--- config.mk ---
export PLATFORM = ihp-sg13g2
export DESIGN_NAME = btn_event_decoder
export DESIGN_NICKNAME = d
export VERILOG_FILES = /design/src/rtl/btn_event_decoder.sv
export SDC_FILE = /design/constraint.sdc
export NUM_CORES = 1
export LEC_CHECK = 0
export ABC_CLOCK_PERIOD_IN_PS = 1800
export BUFFER_PORTS_ARGS = -buffer_cell sg13g2_buf_2
export CAP_MARGIN = 20
export CORE_UTILIZATION = 40
export DETAILED_ROUTE_END_ITERATION = 12
export PLACE_DENSITY_LB_ADDON = 0.12
export SLEW_MARGIN = 5
export SYNTH_ARGS = -nofsm -noshare
export SYNTH_HDL_FRONTEND = slang
export SYNTH_SLANG_ARGS = --single-unit
--- constraint.sdc ---
create_clock -name clk_i -period 1.8 [get_ports clk_i]
set_clock_uncertainty 0.15 [all_clocks]
set_input_delay 0.36 -clock clk_i [delete_from_list [all_inputs] [get_ports clk_i]]
set_output_delay 0.36 -clock clk_i [all_outputs]
set_load 0.03 [all_outputs]
--- src/rtl/btn_event_decoder.sv ---
`default_nettype none
// ============================================================================
// btn_event_decoder : debounced button level -> press/short/long/repeat/release
// Revision 1.0
// ============================================================================
module btn_event_decoder #(
    parameter int LONG_CYCLES   = 50_000_000,
    parameter int REPEAT_CYCLES = 10_000_000
) (
    input  logic clk_i,
    input  logic rst_i,
    input  logic db_btn_i,
    output logic held_o,
    output logic press_o,
    output logic short_o,
    output logic long_o,
    output logic repeat_o,
    output logic release_o
);

    localparam int MAX_CYCLES = (LONG_CYCLES > REPEAT_CYCLES) ? LONG_CYCLES : REPEAT_CYCLES;
    localparam int CNT_W      = $clog2(MAX_CYCLES + 1);

    // Terminal counts: the counter restarts at 0 on the press/long edge, so
    // the event fires on the edge that sees count == N-1.
    localparam logic [CNT_W-1:0] LONG_LAST   = CNT_W'(LONG_CYCLES - 1);
    localparam logic [CNT_W-1:0] REPEAT_LAST = CNT_W'(REPEAT_CYCLES - 1);
    localparam logic [CNT_W-1:0] CNT_ONE     = CNT_W'(1);

    typedef enum logic [1:0] {
        IDLE    = 2'd0,
        PRESSED = 2'd1,
        LONG    = 2'd2
    } state_t;

    state_t           state, state_nx;
    logic [CNT_W-1:0] count, count_nx;
    logic             held_nx, press_nx, short_nx, long_nx, repeat_nx, release_nx;

    always_ff @(posedge clk_i or negedge rst_i) begin
        if (!rst_i) begin
            state     <= IDLE;
            count     <= '0;
            held_o    <= 1'b0;
            press_o   <= 1'b0;
            short_o   <= 1'b0;
            long_o    <= 1'b0;
            repeat_o  <= 1'b0;
            release_o <= 1'b0;
        end else begin
            state     <= state_nx;
            count     <= count_nx;
            held_o    <= held_nx;
            press_o   <= press_nx;
            short_o   <= short_nx;
            long_o    <= long_nx;
            repeat_o  <= repeat_nx;
            release_o <= release_nx;
        end
    end

    always_comb begin
        state_nx   = state;
        count_nx   = count;
        press_nx   = 1'b0;
        short_nx   = 1'b0;
        long_nx    = 1'b0;
        repeat_nx  = 1'b0;
        release_nx = 1'b0;

        // Release is tested first so it overrides a coincident long/repeat.
        case (state)
            IDLE: begin
                if (db_btn_i) begin
                    state_nx = PRESSED;
                    count_nx = '0;
                    press_nx = 1'b1;
                end
            end
            PRESSED: begin
                if (!db_btn_i) begin
                    state_nx   = IDLE;
                    count_nx   = '0;
                    release_nx = 1'b1;
                    short_nx   = 1'b1;
                end else if (count == LONG_LAST) begin
                    state_nx = LONG;
                    count_nx = '0;
                    long_nx  = 1'b1;
                end else begin
                    count_nx = count + CNT_ONE;
                end
            end
            LONG: begin
                if (!db_btn_i) begin
                    state_nx   = IDLE;
                    count_nx   = '0;
                    release_nx = 1'b1;
                end else if (count == REPEAT_LAST) begin
                    count_nx  = '0;
                    repeat_nx = 1'b1;
                end else begin
                    count_nx = count + CNT_ONE;
                end
            end
            default: begin
                state_nx = IDLE;
                count_nx = '0;
            end
        endcase

        held_nx = (state_nx == PRESSED) || (state_nx == LONG);
    end

endmodule
`default_nettype wire

==> metrics.cfg, run 1 <==
[status]
run_status = finished, final reports clean

[sta]
slew_headroom_pct = 84.7
drv_fanout = 0
worstMarginPinSlew_ns = 0.384
setup-violations-final = 0
period_share_pct = 91.5
fmaxAchievable_ghz = 0.607
slew_viol_final = 0
finalHoldViolations = 0
period_minus_slack_ns = 1.65
fin_tns_setup_ns = 0
rsz0062_at_grt = false
whs_ns = 0.161

[worst_setup_path]
cp_top_family = simple AND/OR/NAND/NOR gates
r2r_slack_ns = 0.15
crit_chain = nand4_1 > buf_2 > nor4_1 > nand3b_1 > a22oi_1 > buf_2 > o21ai_1 > a21o_1
worstSetupEndpointType = register
r2r_start = count[1]$_DFFE_PN0P_
reg2regPathDepth = 8
cp.depth = 8
crit_required_ns = 1.76
path_buf_inv = 2
slowest_stage = dfrbpq_1
critPathMaxFanout = 8
start_kind = register
max_stage_delay_ns = 0.23
crit_top_cell = buf_2
worstPathArrival_ns = 1.61
criticalPathCategory = reg2reg
crit-reg2reg-capture = count[20]$_DFFE_PN0P_

[drt]
drcViolationCount = 0
dr.first_iter.drc_count = 92
vias = 1632
routed_wl_mm = 5.86
antenna_left = 0
dr.pass1.iters = 4
wl_metal2_mm = 2.93
metal4_wirelength_um = 219
vias_per_cell = 6.40
drt-wirelength-per-cell_um = 23.0
wl_metal3_mm = 2.71

[global_route]
gr-total-overflow = 0
grt_max_degree = 9
grt_pass1_wl_mm = 9.78
grt_use_total_pct = 5.57
grt_pass1_vias = 1674
antenna_found_initial = 0

[finish]
postLayoutCoreUtil_pct = 45.5
final_common_cell = dfrbpq_1
diodes = 0
final_area_um2 = 3780
final_nets = 254
n_fill_cell = 509
layout_common_cells = 34 x dfrbpq_1, 21 x nor2_1, 20 x o21ai_1, 20 x buf_1, 16 x inv_1
drive_gt1_share_pct = 9.80
area_delta_synth_final_pct = 11.0

[min_path]
hold_class = in2reg
whs_endpoint = release_o$_DFF_PN0_
min-delay-start = db_btn_i
hold_depth = 2

[clock_network]
root_buffer = buf_4
cts_made_buffers = 9
cts.sinks = 34
insertion_delay_ns = 0.23
h-tree-depth = 3
cts_tree = done
cts.clk_slew.worst_paths_ns = 0.04
cts_buffer_depth = 2

[die]
ioPinCount = 9
core-area_um2 = 8320
taps = 0
num_rows = 24
dieArea_um2 = 16200
initial_core_util_pct = 41.0
fp.dieH_um = 127
fp.dieW_um = 127

[placed_design]
hpwl_mm = 4.48
place_area_um2 = 3600
gp_congestion = 0.474
portBuffers = 8

[power_and_ir_drop]
total_leakage_power_nw = 295
ir_drop_uv = 3480
powerDensity_nw_per_um2 = 393

[synth]
yosys_register_bits = 34
synth.distinct_cells = 29
synthesis.nets = 218
synthCells = 215
syn_avg_cell_area_um2 = 15.8
yosysSeqAreaShare_pct = 48.9
syn_area_um2 = 3410
ys_warn_count = 1

[run]
drv_cap = 0

==> stage by stage <==
| stage | total power, mW | setup WS, ns | instances |
|---|---|---|---|
| 2_1_floorplan | 1.09 | 0.314 | 215 |
| 3_3_place_gp | 1.12 | 0.181 | 238 |
| 3_5_place_dp | 1.12 | 0.125 | 238 |
| 4_1_cts | 1.50 | 0.110 | 253 |
| 5_1_grt | 1.55 | 0.0157 | 255 |
| 6_report | 1.48 | 0.153 | 255 |
==> final cells by class <==
cell class / count / area [µm²] / area share, %
flip-flops and latches: 34 / 1670 / 44.0
repair buffers: 32 / 274 / 7.25
clock inverters: 6 / 32.7 / 0.864
clock buffers: 9 / 131 / 3.45
multi-input cells: 164 / 1620 / 42.9
inverters: 10 / 54.4 / 1.44
==> flip-flops by register name, summed over array words and instances (netlist names) <==
name	cells
release_o	1
state	2
long_o	1
repeat_o	1
held_o	1
short_o	1
count	26
press_o	1
==> report_power, final <==
| group | switching, mW | total (mW) | internal, mW |
|---|---|---|---|
| clock network | 0.179 | 0.371 | 0.193 |
| logic | 0.0472 | 0.0714 | 0.0242 |
| registers | 0.00712 | 1.04 | 1.03 |
==> worst reg2reg max path: cells and delay by family (launching register included) <==
kind | cells | stage delay, ns
and+or+nand+nor | 3 | 0.45
buffers and inverters | 2 | 0.30
AOI/OAI and AO/OA | 3 | 0.40
DFF | 1 | 0.23
==> cell families after synthesis <==
group | Yosys count | synth area share [%]
and+or+nand+nor | 112 | 31.0
buffers and inverters | 17 | 3.62
xor gates and xnor gates | 7 | 2.98
DFF | 34 | 48.9
AOI/OAI and AO/OA | 44 | 13.0
muxes | 1 | 0.533
==> cell usage after synthesis, drive strengths merged <==
library cell | n | area (µm²)
or2 | 3 | 29.0
buf | 7 | 68.9
nor2 | 21 | 152
dfrbpq | 34 | 1670
nor3 | 8 | 72.6
a21oi | 9 | 81.6
a22oi | 6 | 65.1
a21o | 9 | 114
and2 | 10 | 90.7
mux2 | 1 | 18.1
nand3b | 2 | 25.4
or3 | 4 | 50.8
nand4 | 8 | 87.1
xnor2 | 1 | 14.5
nor2b | 6 | 54.4
nand2 | 13 | 94.3
nand3 | 11 | 99.8
o21ai | 20 | 181
nand2b | 11 | 99.8
and3 | 2 | 25.4
xor2 | 6 | 87.1
and4 | 2 | 29.0
inv | 10 | 54.4
nor4 | 10 | 131
or4 | 1 | 14.5
==> layer usage <==
metal | global-route usage (%) | part of all wire [%]
Metal2 | 13.2 | 50
Metal3 | 9.27 | 46
Metal4 | 0.327 | 3.7
Metal5 | 0 | 0
==> worst max-delay path by stage <==
stage,start,end,slack (ns)
finish,count[1]$_DFFE_PN0P_,count[20]$_DFFE_PN0P_,0.15
global route,count[1]$_DFFE_PN0P_,count[20]$_DFFE_PN0P_,0.02
CTS,count[1]$_DFFE_PN0P_,count[20]$_DFFE_PN0P_,0.11
detailed placement,count[1]$_DFFE_PN0P_,count[20]$_DFFE_PN0P_,0.13
global placement,count[23]$_DFFE_PN0P_,count[23]$_DFFE_PN0P_,0.18
floorplan,count[2]$_DFFE_PN0P_,count[21]$_DFFE_PN0P_,0.31
==> repair_timing <==
action,CTS,global route
endpoints found under the setup margin,0,10
hold buffers,0,0
setup buffers,0,2
gates resized for setup,0,2
Note: power is estimated with default switching activity, not from simulation.
==> run 2, diff against run 1 <==
Settings changed: ABC_CLOCK_PERIOD_IN_PS 1800 to 1400, BUFFER_PORTS_ARGS -buffer_cell sg13g2_buf_2 to not set, DONT_BUFFER_PORTS set to 1, RECOVER_POWER set to 50.
Clock period 1.8 ns to 1.4 ns, I/O delays scaled along.
==> run 2 against run 1 <==
The run now ends with max-fanout violations, negative setup slack unresolved. Wire length is 20% higher. Combinational power up 30%. Register-to-register slack worse by 0.25 ns. Die area did not move. Global-route usage is 0.97 points higher. Critical endpoint is now count[19]$_DFFE_PN0P_. Via count rose by 16%. First-iteration DRC count increased by 38%. Sequential power up 29%. Critical path depth unchanged. Design area increased by 13%. Power is 30% higher.
==> metrics.cfg, run 2 (synthesized netlist as in run 1, its figures left out) <==
[power_and_ir_drop]
power_mw = 1.93  ; +30%
powerDensity_nw_per_um2 = 451  ; +15%
seqPwrFrac_pct = 69.6  ; -0.6 points
combPwrFrac_pct = 4.8  ; about the same
p_int_mw = 1.61  ; +29%
pwr-share-clk_pct = 25.6  ; +0.6 points
ir_drop_uv = 4830  ; +39%
total_leakage_power_nw = 269  ; -8.8%
power.switching_mw = 0.318  ; +37%
sw_frac_of_total_pct = 16.5  ; +0.78 points

[die]
fp.dieW_um = 127  ; unchanged
initial_core_util_pct = 41.0  ; unchanged
core-area_um2 = 8320  ; unchanged
taps = 0  ; unchanged
num_rows = 24  ; unchanged
dieArea_um2 = 16200  ; unchanged
ioPinCount = 9  ; unchanged
fp.dieH_um = 127  ; unchanged

[status]
violations = max-fanout violations, negative setup slack
run_status = finished with violations

[placed_design]
portBuffers = 0  ; -8
post-place-ws_ns = -0.148  ; -0.274 ns
hpwl_mm = 5.09  ; +14%
gp_congestion = 0.516  ; +8.7%
place_area_um2 = 3820  ; +6.2%

[finish]
diodes = 0  ; unchanged
reg_top3 = count (26), state (2)
largest_reg_flops = 26  ; unchanged
final_common_cell = buf_1
drive_gt1_share_pct = 13.1  ; +3.3 points
largest_register = count
final_area_um2 = 4280  ; +13%
regArea_um2 = 1680  ; +0.65%
multiInputGateArea_um2 = 1690  ; +3.9%
area_delta_synth_final_pct = 25.6
final_nets = 304  ; +20%
n_fill_cell = 495  ; -2.8%
layout_common_cells = 67 x buf_1, 28 x dfrbpq_1, 20 x o21ai_1, 19 x nor2_1, 16 x inv_1
postLayoutCoreUtil_pct = 51.5  ; +6.0 points

[worst_setup_path]
start_kind = register
worstPathArrival_ns = 1.46  ; -0.15 ns
slowest_stage = dfrbpq_2
worstSetupEndpointType = register
crit_chain = nand4_1 > buf_4 > nor4_2 > nand3b_1 > a22oi_1 > buf_4 > o21ai_1 > a21o_1
path_buf_inv = 2  ; unchanged
criticalPathCategory = reg2reg
critPathMaxFanout = 8  ; unchanged
cp_top_family = simple AND/OR/NAND/NOR gates
crit_top_cell = buf_4
max_stage_delay_ns = 0.19  ; -0.04 ns
crit_required_ns = 1.36  ; -0.40 ns

[global_route]
gr-total-overflow = 0  ; unchanged
antenna_found_initial = 0  ; unchanged
grt_use_total_pct = 6.54  ; +0.97 points
grt_pass1_wl_mm = 11.4  ; +17%
grt_max_degree = 35  ; +26
grt_pass1_vias = 1896  ; +13%

[drt]
dr.pass1.iters = 4  ; unchanged
vias = 1898  ; +16%
antenna_left = 0  ; unchanged
drcViolationCount = 0  ; unchanged
vias_per_cell = 6.22  ; -2.8%
routed_wl_mm = 7.05  ; +20%
drt-wirelength-per-cell_um = 23.1  ; +0.63%
dr.first_iter.drc_count = 127  ; +38%

[sta]
drv_fanout = 1  ; +1
whs_ns = 0.0332  ; -0.127 ns
finalHoldViolations = 0  ; unchanged
period_share_pct = 107  ; +15 points
worstMarginPinSlew_ns = 0.760  ; +0.376 ns
period_minus_slack_ns = 1.50  ; -0.151 ns
slew_headroom_pct = 69.7  ; -15 points
rsz0062_at_grt = true
worst_slack_ns = -0.0965  ; -0.249 ns
setup-violations-final = 13  ; +13
slew_viol_final = 0  ; unchanged
fmaxAchievable_ghz = 0.668  ; +10%

[clock_network]
cts_tree = done
insertion_delay_ns = 0.23  ; about the same
cts.clk_slew.worst_paths_ns = 0.04  ; about the same
h-tree-depth = 3  ; unchanged
cts_buffer_depth = 2  ; unchanged
cts.sinks = 34  ; unchanged
root_buffer = buf_4
cts_made_buffers = 9  ; unchanged

[min_path]
hold_class = in2reg

[run]
drv_cap = 0  ; unchanged

==> run 2: what timing repair did <==
| item | CTS | global route |
|---|---|---|
| gates resized for setup | 10 | 14 |
| endpoints found under the hold margin | 3 | 27 |
| hold buffers | 3 | 2 |
| setup endpoints to repair | 15 | 20 |
| setup buffers | 12 | 9 |
| pin swaps | 11 | 20 |
| gates cloned | 0 | 0 |
==> run 2: layout make-up <==
| cell class | instances | share of cell area (%) |
|---|---|---|
| Timing Repair Buffer | 82 | 16.3 |
| Multi-Input combinational cell | 164 | 39.4 |
| Sequential cell | 34 | 39.2 |
| Inverter | 10 | 1.27 |
| Clock buffer | 9 | 3.05 |
| Clock inverter | 6 | 0.763 |
==> run 2: worst paths after layout <==
kind	cells after the start	slack (ns)	from	end
max in group asynchronous	1	0.01	rst_i	state[1]$_DFF_PN0_
setup reg to reg	8	-0.1	count[3]$_DFFE_PN0P_	count[19]$_DFFE_PN0P_
hold reg to reg	1	0.17	count[11]$_DFFE_PN0P_	count[11]$_DFFE_PN0P_
min in group asynchronous	1	0.36	rst_i	count[25]$_DFFE_PN0P_
hold / removal	2	0.03	db_btn_i	state[0]$_DFF_PN0_
setup / recovery	8	-0.1	count[3]$_DFFE_PN0P_	count[19]$_DFFE_PN0P_
==> run 2: through the flow <==
step / std cells / TNS, ns
CTS: 301 / -0.429
finish: 305 / -0.630
floorplan: 215 / -0.192
global placement: 271 / -0.645
global route: 305 / -3.91
detailed placement: 271 / -0.961
==> run 2: power by group through the flow <==
stage / registers, mW / logic [mW] / clock network, mW
after floorplan: 1.36 / 0.0441 / 0
after global placement: 1.36 / 0.0656 / 0
after detailed placement: 1.36 / 0.0683 / 0
after CTS: 1.34 / 0.0760 / 0.508
after global routing: 1.34 / 0.103 / 0.549
final: 1.34 / 0.0930 / 0.495
==> run 2: per-layer routing <==
metal	global-route usage, %	routed length (µm)	up-vias
Metal5	0	1	-
Metal4	0.891	595	2
Metal3	9.11	2840	72
Metal2	17.3	3620	859
Metal1	-	-	965
==> run 3, diff against run 2 <==
Settings changed: ABC_CLOCK_PERIOD_IN_PS 1400 to 1800, CAP_MARGIN 20 to 40.
Clock period 1.4 ns to 1.8 ns, I/O delays scaled along.
==> run 3 against run 2 <==
Sequential share of layout area is 6.7 points higher. Sequential power is 22% lower. Largest power group unchanged. Register-to-register slack better by 0.21 ns. Critical path type unchanged. Design area is 15% lower. Die area stayed put. Combinational power is 51% lower. Maximum frequency is 11% lower. First-iteration DRC count is 33% lower. The run now ends clean. Power is 24% lower. Core utilization is 7.8 points lower.
==> metrics.cfg, run 3 (synthesized netlist as in run 1, its figures left out) <==
[finish]
reg_top3 = count (26), state (2)
n_fill_cell = 509  ; +2.8%
final_nets = 239  ; -21%
final_cells = 240  ; -21%
area_delta_synth_final_pct = 6.60
multiInputGateArea_um2 = 1620  ; -4.1%
layout_common_cells = 34 x dfrbpq_1, 21 x nor2_1, 20 x o21ai_1, 16 x inv_1, 16 x buf_1
regArea_um2 = 1670  ; -0.65%
drive_gt1_share_pct = 5.42  ; -7.7 points
diodes = 0  ; unchanged
final_common_cell = dfrbpq_1
postLayoutCoreUtil_pct = 43.7  ; -7.8 points
final_area_um2 = 3630  ; -15%
largest_reg_flops = 26  ; unchanged
largest_register = count

[placed_design]
hpwl_mm = 4.34  ; -15%
place_area_um2 = 3450  ; -9.5%
gp_congestion = 0.439  ; -15%
post-place-ws_ns = 0.0552  ; +0.203 ns
dp.cells = 224  ; -17%
portBuffers = 0  ; unchanged

[sta]
fmaxAchievable_ghz = 0.594  ; -11%
fin_tns_setup_ns = 0  ; +0.630 ns
drv_fanout = 0  ; -1
finalHoldViolations = 0  ; unchanged
period_minus_slack_ns = 1.68  ; +0.188 ns
period_share_pct = 93.6  ; -13 points
rsz0062_at_grt = false
slew_headroom_pct = 83.1  ; +13 points
whs_ns = 0.0339  ; +0.000732 ns
slew_viol_final = 0  ; unchanged
worst_slack_ns = 0.116  ; +0.212 ns
worstMarginPinSlew_ns = 0.424  ; -0.337 ns
setup-violations-final = 0  ; -13

[worst_setup_path]
startpoint = count[23]$_DFFE_PN0P_
start_kind = register
max_stage_delay_ns = 0.24  ; +0.05 ns
crit_required_ns = 1.76  ; +0.40 ns
r2r_start = count[23]$_DFFE_PN0P_
slowest_stage = nor4_1
worstPathArrival_ns = 1.65  ; +0.19 ns
critPathMaxFanout = 8  ; unchanged
criticalPathCategory = reg2reg
crit_chain = nand2b_1 > nor4_1 > nand4_1 > a22oi_1 > buf_1 > o21ai_1 > a21o_1
worstSetupEndpointType = register

[global_route]
grt_pass1_wl_mm = 10.1  ; -12%
grt_max_degree = 35  ; unchanged
grt_use_total_pct = 5.75  ; -0.79 points
gr-total-overflow = 0  ; unchanged
grt_pass1_vias = 1657  ; -13%
antenna_found_initial = 0  ; unchanged

[clock_network]
cts_buffer_depth = 2  ; unchanged
h-tree-depth = 3  ; unchanged
cts.clk_slew.worst_paths_ns = 0.05  ; about the same
cts_tree = done
cts_hold_buf = 0  ; -3
cts_made_buffers = 9  ; unchanged
cts.sinks = 34  ; unchanged
root_buffer = buf_4
cts_setup_buffers = 0  ; -12
cts-resized-gates = 0  ; -10
insertion_delay_ns = 0.23  ; about the same

[drt]
drt-wirelength-per-cell_um = 25.2  ; +9.1%
dr.pass1.iters = 4  ; unchanged
dr.first_iter.drc_count = 85  ; -33%
routed_wl_mm = 6.05  ; -14%
vias = 1623  ; -14%
vias_per_cell = 6.76  ; +8.7%
drcViolationCount = 0  ; unchanged
antenna_left = 0  ; unchanged

[die]
ioPinCount = 9  ; unchanged
num_rows = 24  ; unchanged
taps = 0  ; unchanged
initial_core_util_pct = 41.0  ; unchanged
core-area_um2 = 8320  ; unchanged
fp.dieW_um = 127  ; unchanged
dieArea_um2 = 16200  ; unchanged
fp.dieH_um = 127  ; unchanged

[min_path]
min-delay-start = db_btn_i
hold_class = in2reg

[power_and_ir_drop]
powerDensity_nw_per_um2 = 406  ; -10%
pwr-share-clk_pct = 25.9  ; +0.3 points
power_mw = 1.47  ; -24%
power.switching_mw = 0.230  ; -28%
combPwrFrac_pct = 3.1  ; -1.7 points
seqPwrFrac_pct = 71.0  ; +1.4 points
p_int_mw = 1.24  ; -23%
total_leakage_power_nw = 305  ; +13%
ir_drop_uv = 3810  ; -21%
sw_frac_of_total_pct = 15.6  ; -0.86 points

[run]
drv_cap = 0  ; unchanged

[status]
run_status = finished, final reports clean

## run 3: changes by cell type in the layout (fill, tap and decap cells not counted), moves of 3 or more
cell / delta
buf_2: -6
dlygate4sd3_1: -5
buf_1: -51
dfrbpq_2: -6
nor4_1: +3
dfrbpq_1: +6
nor4_2: -3
## run 3: final timing paths
check                                   endpoint  slack [ns]  cells past startpoint
max                        count[20]$_DFFE_PN0P_        0.12                      7
min                          release_o$_DFF_PN0_        0.03                      1
max reg2reg                count[20]$_DFFE_PN0P_        0.12                      7
min reg2reg                    press_o$_DFF_PN0_        0.16                      1
max in group asynchronous      short_o$_DFF_PN0_        1.39                      0
min in group asynchronous  count[23]$_DFFE_PN0P_        0.08                      0
## run 3: metal layers
layer	up-vias	GRT usage, %	wire length [µm]
Metal2	745	14.7	3110
Metal1	837	-	-
Metal4	0	0.267	257
Metal5	-	0	0
Metal3	41	8.75	2690
## run 3: area by class of cell
type | count | share of cell area [%]
flip-flops and latches | 34 | 45.9
inverters | 10 | 1.50
multi-input cells | 164 | 44.6
clock buffers | 9 | 3.60
clock inverters | 6 | 0.899
repair buffers | 17 | 3.60
## run 3: power by group through the flow
stage               combinational (mW)  sequential (mW)  clock [mW]
floorplan                       0.0341             1.06           0
global placement                0.0449             1.06           0
detailed placement              0.0457             1.06           0
CTS                             0.0460             1.05       0.392
global route                    0.0532             1.05       0.432
finish                          0.0460             1.05       0.381
## run 3: critical path, delay by kind of cell, from the launching register on
kind                   cells  cell delay, ns
AND/OR/NAND/NOR            3            0.57
AO/OA/AOI/OAI              3            0.40
flip-flops                 1            0.23
buffers and inverters      1            0.20
